--- src/rtl/sccb_target_if.sv ---
// SCCB target bus lines plus register-port signals.
// The slave modport is the target side; master is the bus/register model side.
interface sccb_target_if;
  logic       sccb_clk_in;
  logic       sccb_data_in;
  logic       sccb_data_out;
  logic       sccb_data_en;
  logic       reg_wr;
  logic [7:0] reg_addr;
  logic [7:0] reg_wdata;
  logic [7:0] reg_rdata;
  logic       busy;

  modport slave (
    input  sccb_clk_in,
    input  sccb_data_in,
    input  reg_rdata,
    output sccb_data_out,
    output sccb_data_en,
    output reg_wr,
    output reg_addr,
    output reg_wdata,
    output busy
  );

  modport master (
    output sccb_clk_in,
    output sccb_data_in,
    output reg_rdata,
    input  sccb_data_out,
    input  sccb_data_en,
    input  reg_wr,
    input  reg_addr,
    input  reg_wdata,
    input  busy
  );
endinterface

--- src/rtl/sccb_target.sv ---
// Oversampled SCCB/I2C-style target decoding ID, sub-address,
// write data and read requests onto a simple register port.
module sccb_target #(
  parameter logic [6:0] DEV_ID   = 7'h30,
  parameter bit         ACK_EN   = 1'b1,
  parameter bit         AUTO_INC = 1'b1
) (
  input logic          clk,
  input logic          rst,
  sccb_target_if.slave bus
);

  typedef enum logic [3:0] {
    IDLE, ID, ID_ACK, SUB, SUB_ACK,
    WDATA, WDATA_ACK, RDATA, RDATA_ACK, WAIT_STOP
  } state_t;

  logic [1:0] scl_sy, sda_sy;
  logic       scl_d, sda_d;
  logic       scl_s, sda_s;
  logic       rise, fall, start, stop;

  state_t     state_q, state_n;
  logic [3:0] cnt_q, cnt_n;
  logic [7:0] sh_q, sh_n;
  logic [7:0] addr_q, addr_n;
  logic [7:0] wdata_q, wdata_n;
  logic [7:0] byte_in;
  logic [7:0] addr_inc;
  logic       rw_q, rw_n;
  logic       ack_q, ack_n;
  logic       en_q, en_n;
  logic       out_q, out_n;
  logic       wr_q, wr_n;
  logic       busy_q, busy_n;

  // Idle bus is high, so sync and history flops reset high.
  always_ff @(posedge clk or posedge rst) begin
    if (rst) begin
      scl_sy <= 2'b11;
      sda_sy <= 2'b11;
      scl_d  <= 1'b1;
      sda_d  <= 1'b1;
    end else begin
      scl_sy <= {scl_sy[0], bus.sccb_clk_in};
      sda_sy <= {sda_sy[0], bus.sccb_data_in};
      scl_d  <= scl_sy[1];
      sda_d  <= sda_sy[1];
    end
  end

  assign scl_s = scl_sy[1];
  assign sda_s = sda_sy[1];
  assign rise  = scl_s & ~scl_d;
  assign fall  = ~scl_s & scl_d;
  // SCL must be high in both samples so a joint change counts as data.
  assign start = scl_s & scl_d & sda_d & ~sda_s;
  assign stop  = scl_s & scl_d & ~sda_d & sda_s;

  assign byte_in  = {sh_q[6:0], sda_s};
  assign addr_inc = AUTO_INC ? addr_q + 8'd1 : addr_q;

  always_comb begin
    state_n = state_q;
    cnt_n   = cnt_q;
    sh_n    = sh_q;
    addr_n  = addr_q;
    wdata_n = wdata_q;
    rw_n    = rw_q;
    ack_n   = ack_q;
    en_n    = en_q;
    out_n   = out_q;
    wr_n    = 1'b0;
    busy_n  = busy_q;
    if (start) begin
      state_n = ID;
      cnt_n   = 4'd0;
      busy_n  = 1'b1;
      en_n    = 1'b0;
      out_n   = 1'b1;
    end else if (stop) begin
      state_n = IDLE;
      busy_n  = 1'b0;
      en_n    = 1'b0;
      out_n   = 1'b1;
    end else begin
      unique case (state_q)
        ID: begin
          if (rise) begin
            sh_n  = byte_in;
            cnt_n = cnt_q + 4'd1;
          end else if (fall && cnt_q == 4'd8) begin
            cnt_n = 4'd0;
            if (sh_q[7:1] == DEV_ID) begin
              state_n = ID_ACK;
              rw_n    = sh_q[0];
              en_n    = ACK_EN;
              out_n   = 1'b0;
            end else begin
              state_n = WAIT_STOP;
            end
          end
        end
        ID_ACK: begin
          if (fall) begin
            cnt_n = 4'd0;
            if (rw_q) begin
              state_n = RDATA;
              sh_n    = bus.reg_rdata;
              en_n    = 1'b1;
              out_n   = bus.reg_rdata[7];
            end else begin
              state_n = SUB;
              en_n    = 1'b0;
              out_n   = 1'b1;
            end
          end
        end
        SUB, WDATA: begin
          if (rise) begin
            sh_n  = byte_in;
            cnt_n = cnt_q + 4'd1;
            if (cnt_q == 4'd7) begin
              if (state_q == SUB) begin
                addr_n = byte_in;
              end else begin
                wdata_n = byte_in;
                wr_n    = 1'b1;
              end
            end
          end else if (fall && cnt_q == 4'd8) begin
            state_n = (state_q == SUB) ? SUB_ACK : WDATA_ACK;
            cnt_n   = 4'd0;
            en_n    = ACK_EN;
            out_n   = 1'b0;
          end
        end
        SUB_ACK, WDATA_ACK: begin
          if (fall) begin
            state_n = WDATA;
            en_n    = 1'b0;
            out_n   = 1'b1;
            if (state_q == WDATA_ACK) addr_n = addr_inc;
          end
        end
        RDATA: begin
          if (fall) begin
            if (cnt_q == 4'd7) begin
              state_n = RDATA_ACK;
              cnt_n   = 4'd0;
              ack_n   = 1'b0;
              en_n    = 1'b0;
              out_n   = 1'b1;
            end else begin
              sh_n  = {sh_q[6:0], 1'b0};
              out_n = sh_q[6];
              cnt_n = cnt_q + 4'd1;
            end
          end
        end
        RDATA_ACK: begin
          if (rise) begin
            if (sda_s) begin
              state_n = WAIT_STOP;
            end else begin
              ack_n  = 1'b1;
              addr_n = addr_inc;
            end
          end else if (fall && ack_q) begin
            // Reload after the pointer moved so reg_rdata is current.
            state_n = RDATA;
            ack_n   = 1'b0;
            sh_n    = bus.reg_rdata;
            en_n    = 1'b1;
            out_n   = bus.reg_rdata[7];
            cnt_n   = 4'd0;
          end
        end
        default: ;
      endcase
    end
  end

  always_ff @(posedge clk or posedge rst) begin
    if (rst) begin
      state_q <= IDLE;
      cnt_q   <= 4'd0;
      sh_q    <= 8'h00;
      addr_q  <= 8'h00;
      wdata_q <= 8'h00;
      rw_q    <= 1'b0;
      ack_q   <= 1'b0;
      en_q    <= 1'b0;
      out_q   <= 1'b1;
      wr_q    <= 1'b0;
      busy_q  <= 1'b0;
    end else begin
      state_q <= state_n;
      cnt_q   <= cnt_n;
      sh_q    <= sh_n;
      addr_q  <= addr_n;
      wdata_q <= wdata_n;
      rw_q    <= rw_n;
      ack_q   <= ack_n;
      en_q    <= en_n;
      out_q   <= out_n;
      wr_q    <= wr_n;
      busy_q  <= busy_n;
    end
  end

  assign bus.sccb_data_en  = en_q;
  assign bus.sccb_data_out = out_q;
  assign bus.reg_wr        = wr_q;
  assign bus.reg_addr      = addr_q;
  assign bus.reg_wdata     = wdata_q;
  assign bus.busy          = busy_q;

endmodule
--- src/flat_wrapper.sv ---
// flat-port wrapper written by rule: the top's interface ports become plain ports
module sccb_target_flat 
#(
  parameter logic [6:0] DEV_ID   = 7'h30,
  parameter bit         ACK_EN   = 1'b1,
  parameter bit         AUTO_INC = 1'b1
)
  (clk, rst, bus_sccb_clk_in, bus_sccb_data_in, bus_reg_rdata, bus_sccb_data_out, bus_sccb_data_en, bus_reg_wr, bus_reg_addr, bus_reg_wdata, bus_busy);
  sccb_target_if bus_i ();
  input logic clk;
  input logic rst;
  input wire logic [$bits(bus_i.sccb_clk_in)-1:0] bus_sccb_clk_in;
  input wire logic [$bits(bus_i.sccb_data_in)-1:0] bus_sccb_data_in;
  input wire logic [$bits(bus_i.reg_rdata)-1:0] bus_reg_rdata;
  output wire logic [$bits(bus_i.sccb_data_out)-1:0] bus_sccb_data_out;
  output wire logic [$bits(bus_i.sccb_data_en)-1:0] bus_sccb_data_en;
  output wire logic [$bits(bus_i.reg_wr)-1:0] bus_reg_wr;
  output wire logic [$bits(bus_i.reg_addr)-1:0] bus_reg_addr;
  output wire logic [$bits(bus_i.reg_wdata)-1:0] bus_reg_wdata;
  output wire logic [$bits(bus_i.busy)-1:0] bus_busy;
  assign bus_i.sccb_clk_in = bus_sccb_clk_in;
  assign bus_i.sccb_data_in = bus_sccb_data_in;
  assign bus_i.reg_rdata = bus_reg_rdata;
  assign bus_sccb_data_out = bus_i.sccb_data_out;
  assign bus_sccb_data_en = bus_i.sccb_data_en;
  assign bus_reg_wr = bus_i.reg_wr;
  assign bus_reg_addr = bus_i.reg_addr;
  assign bus_reg_wdata = bus_i.reg_wdata;
  assign bus_busy = bus_i.busy;
  sccb_target #(.DEV_ID(DEV_ID), .ACK_EN(ACK_EN), .AUTO_INC(AUTO_INC)) u_core (.clk(clk), .rst(rst), .bus(bus_i));
endmodule
--- config.mk ---
export PLATFORM = asap7
export DESIGN_NAME = sccb_target_flat
export DESIGN_NICKNAME = d
export VERILOG_FILES = /design/src/rtl/sccb_target_if.sv /design/src/rtl/sccb_target.sv /design/src/flat_wrapper.sv
export SDC_FILE = /design/constraint.sdc
export NUM_CORES = 1
export LEC_CHECK = 0
export BUFFER_PORTS_ARGS = -buffer_cell BUFx2_ASAP7_75t_R
export CAP_MARGIN = 0
export CORE_MARGIN = 1
export CORE_UTILIZATION = 25
export CORNER = WC
export DETAILED_ROUTE_END_ITERATION = 10
export PLACE_DENSITY = 0.48
export RECOVER_POWER = 25
export SLEW_MARGIN = 20
export SYNTH_ARGS = -nofsm -noshare
export SYNTH_HDL_FRONTEND = slang
export SYNTH_SLANG_ARGS = --single-unit
--- constraint.sdc ---
# times in ps, capacitances in fF
create_clock -name clk -period 1205 [get_ports clk]
set_input_delay 361.5 -clock clk [delete_from_list [all_inputs] [get_ports clk]]
set_output_delay 361.5 -clock clk [all_outputs]
set_load 1 [all_outputs]
* Word level (Yosys, flattened, before mapping)
Index checks and enable logic that the tools add are counted.
** Storage, ports and cells
- Flip-flop bits (word level) :: 44
- Input bits :: 12
- Output and inout port bits :: 20
- Logic and storage cells :: 184
** Operators by class
- Add/sub/neg operators :: 2
- Eq/ne operators :: 47
- Mux-type cells :: 85
- Bitwise gates (word level) :: 15
- Reductions and logical operators :: 20
** Operator list (count)
- $mux 8 :: 14
- $mux 4 :: 23
- $mux 1 :: 39
- $ne 4x1->1 const B :: 9
- $pmux 8 s4 :: 1
- $ne 2x1->1 const B :: 13
- $pmux 4 s6 :: 1
- $pmux 8 s3 :: 1
- $reduce_and 11->1 :: 2
- $eq 4x3->1 const B :: 5
- $reduce_and 10->1 :: 2
- $pmux 4 s4 :: 1
- $reduce_and 7->1 :: 2
- $ne 3x1->1 const B :: 4
- $ne 4x4->1 const B :: 3
- $pmux 1 s6 :: 2
- $reduce_and 12->1 :: 1
- $reduce_and 6->1 :: 2
- $add 8x1->8 const B :: 1
- $eq 4x2->1 const B :: 2
- $eq 4x4->1 const B :: 2
- $not 1->1 :: 8
- $reduce_bool 8->1 :: 1
- $and 1x1->1 :: 7
- 17 further kinds :: 23

* Depth between registers and ports, before layout
Gate-level depths: netlist of run 1.
- Depth in word-level cells :: 8
- Mapped depth :: 8
- Gate-level depth less buffers :: 6

* Worst setup path before layout of run 1
OpenSTA, ideal clock, no wires.
- Path type :: input -> register
- From :: input port bus_reg_rdata[7]
- To :: register u_core.out_q, in the netlist u_core.bus.sccb_data_out
- Library setup time :: 13.9 ps
- Arrival :: 519.2 ps
- Data required time :: 1191.1 ps
- Setup slack :: 671.8 ps
- Cell stages on the path :: 5
- Buffers on the path :: 0
- Path through :: AO21x1 > AO32x1 > AOI22x1 > AND4x1 > AOI21x1
** Between the ends
- Cells in the longest elaborated chain, start to end :: 5
- Elaborated cells on any way between the ends :: 7
- Classes of those cells :: mux: 7
** RTL lines
- start: declaration :: RTL line flat_wrapper.sv:14 : input wire logic [$bits(bus_i.reg_rdata)-1:0] bus_reg_rdata;
- $mux 1 (on tied branches) :: RTL line sccb_target.sv:169, sccb_target.sv:107
- $mux 1 (on tied branches) :: RTL line sccb_target.sv:162, sccb_target.sv:105
- $pmux 1 s6 (*) :: RTL line sccb_target.sv:87 : unique case (state_q)
- $mux 1 (*) :: RTL line sccb_target.sv:81 : end else if (stop) begin
- $mux 1 (*) :: RTL line sccb_target.sv:75 : if (start) begin
- end signal: assignment :: RTL line sccb_target.sv:206 : out_q <= out_n;
- end: declaration :: RTL line sccb_target.sv:33 : logic out_q, out_n;
Mark *: on every way between the ends. The rest lies on a longest branch, timed or not. The select of a mux whose other input is x is not followed.
A chain may end at the register's enable or synchronous reset.

* Worst setup path after layout of run 1
- From :: register u_core.addr_q[0], in the netlist u_core.bus.reg_addr[0]
- To :: output port bus_reg_addr[0]
** RTL lines
- start: declaration :: RTL line sccb_target.sv:26 : logic [7:0] addr_q, addr_n;
- start signal: assignment :: RTL line sccb_target.sv:201 : addr_q <= addr_n;
- end: declaration :: RTL line flat_wrapper.sv:18 : output wire logic [$bits(bus_i.reg_addr)-1:0] bus_reg_addr;
No word-level cell between the ends.

==> results of run 1 <==
-- layout by cell type, fill, tap and decap left out, types with 3 or more instances in the layout --
master,instances
DFFASRHQNx1,44
OR4x1,5
BUFx4,5
AND3x1,14
NAND2x1,22
INVx1,36
XNOR2x2,3
OR3x1,20
NOR2x1,16
AOI21x1,16
OA211x2,6
OAI21x1,5
OAI22x1,3
AO32x1,3
OR2x2,4
AOI22x1,4
BUFx2,32
TIEHIx1,44
AND2x2,11
OA21x2,30
AO21x1,26
AND4x1,10
-- cells by family after synthesis --
family	synth area share, %
xor+xnor	1.881
simple gates	24.08
buf+inv	8.105
compound gates	26.71
other cells	0.1026
flops	39.12
-- routing by layer --
layer | vias up | global-route usage [%]
M1 | 1196 | -
M5 | 0 | 1.196
M3 | 141 | 10.66
M2 | 1869 | 12.27
M7 | - | 0
M4 | 20 | 1.549
M6 | 0 | 0
-- power by group through the flow --
stage          clock, mW  sequential [mW]  combinational (mW)
6_report          0.0206           0.0604               0.105
5_1_grt           0.0222           0.0617               0.111
4_1_cts           0.0211           0.0605               0.105
3_5_place_dp           0           0.0614               0.105
3_3_place_gp           0           0.0613               0.105
2_1_floorplan          0           0.0537               0.101
-- worst register-to-register path, stage by stage (launching register included) --
cell         delay, ps
DFFASRHQNx1        165
INVx1               92
AND2x2              84
AO32x1              70
NOR2x1              75
AND4x1              65
OA21x2              32
-- cell type report --
cell class / count / area, um2
Tap cell: 96 / 2.799
Multi-Input combinational cell: 217 / 22.45
Fill cell: 851 / 119.8
Tie cell: 44 / 1.925
Timing Repair Buffer: 32 / 2.333
Clock inverter: 2 / 0.1750
Inverter: 39 / 1.837
Clock buffer: 6 / 0.6853
Sequential cell: 44 / 16.68
-- synth_stat cells, drive strengths merged --
cell	instances	area [um2]
AND5	2	0.2333
AO221	3	0.4666
OA33	1	0.1458
AOI21	16	1.866
AND3	14	1.225
AOI211	1	0.1750
DFFASRHQN	44	16.68
OA22	1	0.1458
OR2	4	0.3499
OR3	20	1.750
OR5	1	0.1166
OR4	5	0.5103
OAI21	5	0.5832
OA31	1	0.2187
NAND3	2	0.3208
NOR2	17	1.545
AND4	10	1.021
AO32	3	0.3499
BUF	15	1.604
INV	39	1.852
AO222	1	0.1750
XNOR2	3	0.4811
TIEHI	1	0.04374
OA21	30	3.062
OA211	6	0.6998
AND2	11	0.9623
AOI22	4	0.5832
NOR3	1	0.1604
AO21	26	2.274
XOR2	2	0.3208
OAI22	3	0.4374
AOI221	1	0.2041
NAND2	23	2.070
-- through the flow --
stage | setup slack [ps] | instance area, um2 | hold WS [ps] | instances | util (%)
floorplan | 555.7 | 44.51 | 67.23 | 359 | -
global placement | 589.2 | 48.06 | 67.26 | 472 | 28.49
detailed placement | 588.9 | 48.06 | 68.45 | 472 | 28.49
CTS | 548.3 | 48.92 | 67.63 | 480 | 29.00
global route | 540.2 | 48.89 | 69.75 | 480 | 28.99
finish | 552.3 | 48.89 | 66.89 | 480 | 28.99
-- worst max-delay path by stage --
stage | from | endpoint | slack [ps]
finish | u_core.bus.reg_addr[0] | bus_reg_addr[0] | 552
global route | u_core.bus.reg_addr[0] | bus_reg_addr[0] | 540
CTS | u_core.bus.reg_addr[0] | bus_reg_addr[0] | 548
detailed placement | rst | u_core.bus.sccb_data_out | 589
global placement | rst | u_core.bus.sccb_data_out | 589
floorplan | rst | u_core.bus.sccb_data_out | 556
-- registers in the layout (all words and copies together), names as in the netlist, 2 cells and up --
signal and count:
u_core.bus.reg_addr 8, u_core.scl_sy 2, u_core.state_q 4, u_core.sh_q 8, u_core.sda_sy 2, u_core.bus.reg_wdata 8
u_core.cnt_q 4
==> qor.yml, run 1 <==
flow_run:
  max_cap_viols: 0
layout:
  layout.nets: 395
  area_delta_synth_final_pct: 14.67
  layout-drive-gt1-share_pct: 27.86
  num_antenna_cells: 0
routing:
  m3_length_um: 473
  drt.antenna.violating_nets: 0
  m4_length_um: 62
  wirelength_um: 972
  highest_layer: "M5"
  avgViaCountPerCell: 6.721
  num_vias: 3226
  drt-initial-drc-count: 67
  detail_route.drc_violations: 0
  wire_per_inst_um: 2.025
  detail_route.wirelength.m2_um: 420
  drt_first_pass_iters: 3
power_and_ir_drop:
  power_report.internal_total_mw: 0.1036
  vdd_ir_drop_max_mv: 0.7125
  pwr-share-comb_pct: 56.5
  total_power_mw: 0.1862
  leakage_nw: 458.2
  power_switching_mw: 0.08219
  share_seq_of_total_power_pct: 32.4
  clkPwrFrac_pct: 11.1
  power-per-cell-area_nw_per_um2: 3809
  sw_frac_of_total_pct: 44.14
die:
  die_y_um: 15.06
  design.die.area_um2: 226.7
  design.core.area_um2: 168.7
  floorplan.initialDensity_pct: 25.28
  die_width_um: 15.06
  ioPinCount: 32
  rows: 48
setup_path:
  worstSetupPathType: "flip-flop to primary output"
  crit_path_max_incr_delay_ps: 143
  crit_path_cell_chain: "INVx1 > BUFx2"
  critPathRequiredTime_ps: 844
  timing.critical_path.from_type: "flip-flop"
  timing.reg2reg.setup_slack_ps: 599
  r2r-end: "u_core.cnt_q[1]"
  cells_on_worst_reg2reg_path: 6
  timing.rr.start: "u_core.state_q[3]"
  crit_family: "flip-flops"
  cp_slowest_cell: "DFFASRHQNx1"
  crit_cells: 2
  crit_path_max_fanout: 8
  timing.critical_path.to_type: "primary output"
  cp_data_arrival_time_ps: 291
  critPathBufInv: 2
clocking:
  deepest_clock_path_buffer_count: 2
  cts-buffers-inserted: 5
  cts-root-buf: "BUFx4"
  cts-hold-fix-buffers: 0
  path_clk_slew_ps: 42
  tritoncts_clock_tree: "built"
  worst_skew_pair.late_latency_ps: 86
  post-cts-setup-buffer-count: 0
  sink_count: 44
  post_cts.resized_instances: 0
  cts_max_level: 2
timing:
  finalHoldViolCount: 0
  setup_repair_after_global_routing_missed_its_margin: "false"
  finClkSkew_ps: 6.494
  final.period_utilization_pct: 54.16
  achievable-frequency_mhz: 1532
  slew_headroom_pct: -20.69
  total_neg_setup_slack_ps: 0
  timing.final.crit_period_ps: 652.7
  maxSlewViolCount: 28
  tightest_slew_ps: 386.2
  setup_violations: 0
global_routing:
  first_global_vias: 2942
  grt_start_max_net_pins: 28
  grt_pass1_wl_um: 1533
  remaining_global_route_overflow: 0
  global_route_usage_over_all_layers_pct: 5.291
hold_path:
  hold_end: "u_core.sda_sy[1]"
  hold-path-cell-count: 1
  hold_start: "u_core.sda_sy[0]"
  worst_hold_class: "flip-flop to flip-flop"
place:
  dp_hpwl_um: 723
  io_buffer_count: 31
  final_wtd_congestion: 0.5705
run_status:
  failed_checks: "slew limit"
  outcome: "finished with violations"
logic_synthesis:
  synth.distinct_cells: 42
  yosysWarningCount: 1
  postSynthAreaPerCell_um2: 0.1349
  syn_area_um2: 42.63
  netlist_instances: 316
  yosysSeqAreaShare_pct: 39.12
  ys_seq_elements: 44
(Power assumes the default switching activity.)
==> inputs of run 2 (changes only) <==
--- a/config.mk
+++ b/config.mk
@@ -11,7 +11,7 @@
 export CORE_UTILIZATION = 25
 export CORNER = WC
 export DETAILED_ROUTE_END_ITERATION = 10
-export PLACE_DENSITY = 0.48
+export PLACE_DENSITY = 0.5
 export RECOVER_POWER = 25
 export SLEW_MARGIN = 20
 export SYNTH_ARGS = -nofsm -noshare
==> constraint.sdc (replaced) <==
# times in ps, capacitances in fF
create_clock -name clk -period 580 [get_ports clk]
set_input_delay 174 -clock clk [delete_from_list [all_inputs] [get_ports clk]]
set_output_delay 174 -clock clk [all_outputs]
set_load 1 [all_outputs]
==> run 2 against run 1 <==
  * The flow still finishes with violations (slew limit)
  * Non-clock buffer count up 9
  * First-iteration DRC count up 87%
  * Via count up 0.40%
  * Clock-buffer cell count up 1
  * Critical path type is now flip-flop to flip-flop
  * Critical endpoint is now u_core.cnt_q[1]
  * Largest cell class unchanged
  * Largest power group unchanged
==> qor.yml, run 2 (same netlist as run 1, synthesis figures left out) <==
setup_path:
  worstSetupPathType: "flip-flop to flip-flop"
  crit_path_cell_chain: "AND3x1 > AND2x2 > AO32x1 > NOR2x1 > AND4x1 > OA21x2"
  timing.critical_path.from_type: "flip-flop"
  crit_family: "simple AND/OR/NAND/NOR gates"
  crit_path_max_incr_delay_ps: 154
  critPathBufInv: 0
  crit_path_max_fanout: 12
  cp_data_arrival_time_ps: 591
  cells_on_worst_reg2reg_path: 6
  timing.critical_path.to_type: "flip-flop"
  critPathRequiredTime_ps: 639
  crit_cells: 6
  cp_slowest_cell: "DFFASRHQNx1"
timing:
  setup_ws_ps: 48.46
  timing.final.crit_period_ps: 531.5
  total_neg_setup_slack_ps: 0
  slew_headroom_pct: -33.30
  final.period_utilization_pct: 91.65
  maxSlewViolCount: 29
  achievable-frequency_mhz: 1881
  tightest_slew_ps: 426.6
  setup_violations: 0
  setup_repair_after_global_routing_missed_its_margin: "false"
  hold-worst-slack_ps: 67.07
  finalHoldViolCount: 0
  finClkSkew_ps: 5.940
power_and_ir_drop:
  clkPwrFrac_pct: 10.7
  power-per-cell-area_nw_per_um2: 7868
  leakage_nw: 469.3
  sw_frac_of_total_pct: 43.52
  power_switching_mw: 0.1698
  power_report.internal_total_mw: 0.2199
  vdd_ir_drop_max_mv: 1.674
  pwr-share-comb_pct: 59.7
  share_seq_of_total_power_pct: 29.6
hold_path:
  hold-path-cell-count: 1
  worst_hold_class: "flip-flop to flip-flop"
clocking:
  cts-root-buf: "BUFx4"
  sink_count: 44
  deepest_clock_path_buffer_count: 2
  tritoncts_clock_tree: "built"
  cts-buffers-inserted: 5
  worst_skew_pair.late_latency_ps: 84
  cts_max_level: 2
  path_clk_slew_ps: 36
  post_cts.resized_instances: 0
  post-cts-setup-buffer-count: 0
  cts-hold-fix-buffers: 0
layout:
  final_cell_count_no_fill: 489
  area_delta_synth_final_pct: 16.31
  layout_common_cells: "DFFASRHQNx1 (44), TIEHIx1 (44), BUFx2 (40), INVx1 (36), OA21x2 (30)"
  layout.nets: 404
  num_antenna_cells: 0
  layout-drive-gt1-share_pct: 29.52
  nFillCells: 815
die:
  rows: 48
  ioPinCount: 32
  design.core.area_um2: 168.7
  die_width_um: 15.06
  floorplan.initialDensity_pct: 25.28
  design.die.area_um2: 226.7
  die_y_um: 15.06
routing:
  drt-initial-drc-count: 125
  drt.antenna.violating_nets: 0
  num_vias: 3239
  avgViaCountPerCell: 6.624
  drt_first_pass_iters: 3
  wirelength_um: 952
  detail_route.drc_violations: 0
  wire_per_inst_um: 1.947
global_routing:
  remaining_global_route_overflow: 0
  first_global_vias: 2848
  global_route_usage_over_all_layers_pct: 5.135
  grt_start_max_net_pins: 29
  grt_pass1_wl_um: 1485
place:
  dp_hpwl_um: 713.2
  dp_worst_setup_slack_ps: 52.08
  placed_cells_incl_taps: 481
  io_buffer_count: 31
  final_wtd_congestion: 0.5821
run_status:
  failed_checks: "slew limit"
  outcome: "finished with violations"
flow_run:
  max_cap_viols: 0
-- run 2: cell count changes in the layout (fill, tap and decap cells not counted) --
| cell | before | now |
|---|---|---|
| BUFx2 | 32 | 40 |
| BUFx3 | 0 | 1 |
| INVx4 | 0 | 1 |
| INVx5 | 1 | 0 |
| BUFx5 | 0 | 1 |
| INVx3 | 1 | 0 |
-- run 2: through the flow --
stage | power (mW) | utilization, % | cell area (um2)
floorplan | 0.3203 | - | 44.51
global placement | 0.3494 | 28.92 | 48.77
detailed placement | 0.3498 | 28.92 | 48.77
CTS | 0.3922 | 29.42 | 49.62
global route | 0.4079 | 29.40 | 49.59
finish | 0.3902 | 29.40 | 49.59
-- run 2: power groups by stage --
| stage | Clock [mW] | Sequential [mW] | Combinational, mW |
|---|---|---|---|
| 4_1_cts | 0.0435 | 0.115 | 0.233 |
| 3_3_place_gp | 0 | 0.117 | 0.232 |
| 5_1_grt | 0.0454 | 0.118 | 0.245 |
| 3_5_place_dp | 0 | 0.117 | 0.233 |
| 2_1_floorplan | 0 | 0.112 | 0.209 |
| 6_report | 0.0418 | 0.115 | 0.233 |
-- run 2: cell type report --
type | instances | area [um2] | share of cell area, %
Tap cell | 96 | 2.799 | 5.645
Inverter | 39 | 1.837 | 3.705
Clock inverter | 1 | 0.08748 | 0.1764
Tie cell | 44 | 1.925 | 3.881
Timing Repair Buffer | 41 | 3.047 | 6.145
Sequential cell | 44 | 16.68 | 33.64
Clock buffer | 7 | 0.7582 | 1.529
Multi-Input combinational cell | 217 | 22.45 | 45.28
-- run 2: layer usage --
metal / vias up / wire length (um) / share of wire [%] / GRT usage, %
M7: - / 0 / 0 / 0
M6: 0 / 0 / 0 / 0
M5: 0 / 16 / 1.7 / 1.141
M4: 15 / 60 / 6.3 / 1.357
M3: 155 / 457 / 48 / 9.801
M2: 1855 / 418 / 44 / 12.71
M1: 1214 / - / - / -
-- run 2: worst paths after layout --
path / startpoint / end / slack [ps]
min in group asynchronous: rst / u_core.cnt_q[2] / 199
max in group asynchronous: rst / u_core.sh_q[1] / 178
worst min-delay path: u_core.scl_sy[0] / u_core.scl_sy[1] / 67
worst min register to register: u_core.scl_sy[0] / u_core.scl_sy[1] / 67
worst max register to register: u_core.state_q[1] / u_core.cnt_q[1] / 48
worst max-delay path: u_core.state_q[1] / u_core.cnt_q[1] / 48
==> inputs of run 3 (changes only) <==
--- a/config.mk
+++ b/config.mk
@@ -7,13 +7,14 @@
 export LEC_CHECK = 0
 export BUFFER_PORTS_ARGS = -buffer_cell BUFx2_ASAP7_75t_R
 export CAP_MARGIN = 0
+export CELL_PAD_IN_SITES_DETAIL_PLACEMENT = 1
+export CELL_PAD_IN_SITES_GLOBAL_PLACEMENT = 1
 export CORE_MARGIN = 1
-export CORE_UTILIZATION = 25
+export CORE_UTILIZATION = 43
 export CORNER = WC
 export DETAILED_ROUTE_END_ITERATION = 10
-export PLACE_DENSITY = 0.5
+export PLACE_DENSITY = 0.84
 export RECOVER_POWER = 25
-export SLEW_MARGIN = 20
 export SYNTH_ARGS = -nofsm -noshare
 export SYNTH_HDL_FRONTEND = slang
 export SYNTH_SLANG_ARGS = --single-unit
==> run 3 against run 2 <==
  * Cell count fell by 4.9%
  * Register-to-register slack got worse by 21 ps
  * Sequential power up 3%
  * Cell area fell by 1.8%
  * Clock skew up 3.0 ps
  * The flow still finishes with violations (slew limit)
  * Clock power shrank 12%
  * First-iteration DRC count is 9.6% lower
  * Critical path type unchanged
  * Utilization rose by 21 points
  * Critical endpoint unchanged
  * Worst setup slack got worse by 21 ps
==> qor.yml, run 3 (same netlist as run 1, synthesis figures left out) <==
run_status:
  outcome: "finished with violations"
  failed_checks: "slew limit"
global_routing:
  remaining_global_route_overflow: 0
  first_global_vias: 2983
  grt_pass1_wl_um: 1468
  global_route_usage_over_all_layers_pct: 8.096
  grt_start_max_net_pins: 24
hold_path:
  worst_hold_class: "flip-flop to flip-flop"
  hold-path-cell-count: 1
routing:
  num_vias: 3235
  m3_length_um: 466
  m4_length_um: 77
  wirelength_um: 918
  detail_route.wirelength.m2_um: 344
  wire_per_inst_um: 1.974
  avgViaCountPerCell: 6.957
  detail_route.drc_violations: 0
  drt.antenna.violating_nets: 0
  drt_first_pass_iters: 3
  drt-initial-drc-count: 113
layout:
  num_antenna_cells: 0
  leading_cell_type_in_the_layout_fill_and_taps_excluded: "BUFx2"
  layout_common_cells: "BUFx2 (46), DFFASRHQNx1 (44), TIEHIx1 (44), INVx1 (35), OA21x2 (30)"
  area_delta_synth_final_pct: 14.26
  final_cell_count_no_fill: 465
  layout-drive-gt1-share_pct: 29.77
  layout.nets: 404
  stdcell_area_um2: 48.71
  final_util_pct: 50.71
power_and_ir_drop:
  vdd_ir_drop_max_mv: 1.978
  leakage_nw: 465.6
  power-per-cell-area_nw_per_um2: 7922
  total_power_mw: 0.3859
timing:
  total_neg_setup_slack_ps: 0
  slew_headroom_pct: -6.946
  hold-worst-slack_ps: 66.29
  finClkSkew_ps: 8.968
  setup_repair_after_global_routing_missed_its_margin: "false"
  setup_ws_ps: 26.99
  final.period_utilization_pct: 95.35
  timing.final.crit_period_ps: 553.0
  finalHoldViolCount: 0
  setup_violations: 0
  maxSlewViolCount: 24
  achievable-frequency_mhz: 1808
  tightest_slew_ps: 342.2
place:
  dp_hpwl_um: 711.2
  io_buffer_count: 31
  final_wtd_congestion: 0.5632
  placed_cells_incl_taps: 457
  placement.cell_area_um2: 48.03
  dp_worst_setup_slack_ps: 43.77
clocking:
  cts_max_level: 2
  tritoncts_clock_tree: "built"
  cts-root-buf: "BUFx2"
  deepest_clock_path_buffer_count: 2
  worst_skew_pair.late_latency_ps: 84
  post_cts.resized_instances: 0
  cts-hold-fix-buffers: 0
  cts-buffers-inserted: 5
  path_clk_slew_ps: 62
  post-cts-setup-buffer-count: 0
  sink_count: 44
setup_path:
  critPathRequiredTime_ps: 638
  timing.critical_path.to_type: "flip-flop"
  cells_on_worst_reg2reg_path: 6
  worstSetupPathType: "flip-flop to flip-flop"
  timing.critical_path.from_type: "flip-flop"
  crit_path_max_fanout: 12
  cp_data_arrival_time_ps: 611
die:
  rows: 36
  die_y_um: 11.96
  design.core.area_um2: 96.05
  die_width_um: 11.96
  floorplan.initialDensity_pct: 44.38
  design.die.area_um2: 143.0
  ioPinCount: 32
flow_run:
  max_cap_viols: 0
run 3: cell types whose count changed in the layout (fill, tap and decap cells not counted):
cell,delta
BUFx2,+6
BUFx4,-5
BUFx5,-1
INVx1,-1
INVx2,+1
run 3: worst paths after layout:
check                                       start  slack, ps                to
worst max-delay path            u_core.state_q[2]         27   u_core.cnt_q[1]
worst min-delay path             u_core.sda_sy[0]         66  u_core.sda_sy[1]
worst max register to register  u_core.state_q[2]         27   u_core.cnt_q[1]
worst min register to register   u_core.sda_sy[0]         66  u_core.sda_sy[1]
max in group asynchronous                     rst        223      u_core.ack_q
min in group asynchronous                     rst        169   u_core.cnt_q[3]
run 3: final cells by class:
class	instances	area (um2)
inverter	39	1.852
fill	677	47.34
timing repair buffer	41	3.003
tie	44	1.925
sequential	44	16.68
multi-input combinational	217	22.45
tap	72	2.100
clock buffer	7	0.6124
clock inverter	1	0.08748
run 3: metal layers:
layer  part of all wire (%)  up-vias  GRT usage [%]
M3                       51      157          16.73
M5                      3.2        0          2.204
M6                        0        0              0
M4                      8.4       26          2.042
M2                       37     1838          18.54
M1                        -     1214              -
M7                        0        -              0
run 3: power by group:
group,switching (mW),internal (mW)
Sequential,0.0294,0.0898
Combinational,0.119,0.111
Clock,0.0232,0.0135
run 3: worst max-delay path, stage by stage, from the launching register on:
cell         delay (ps)
DFFASRHQNx1         163
AND3x1               60
AND2x2               60
AO32x1               66
NOR2x1               76
AND4x1               66
OA21x2               34
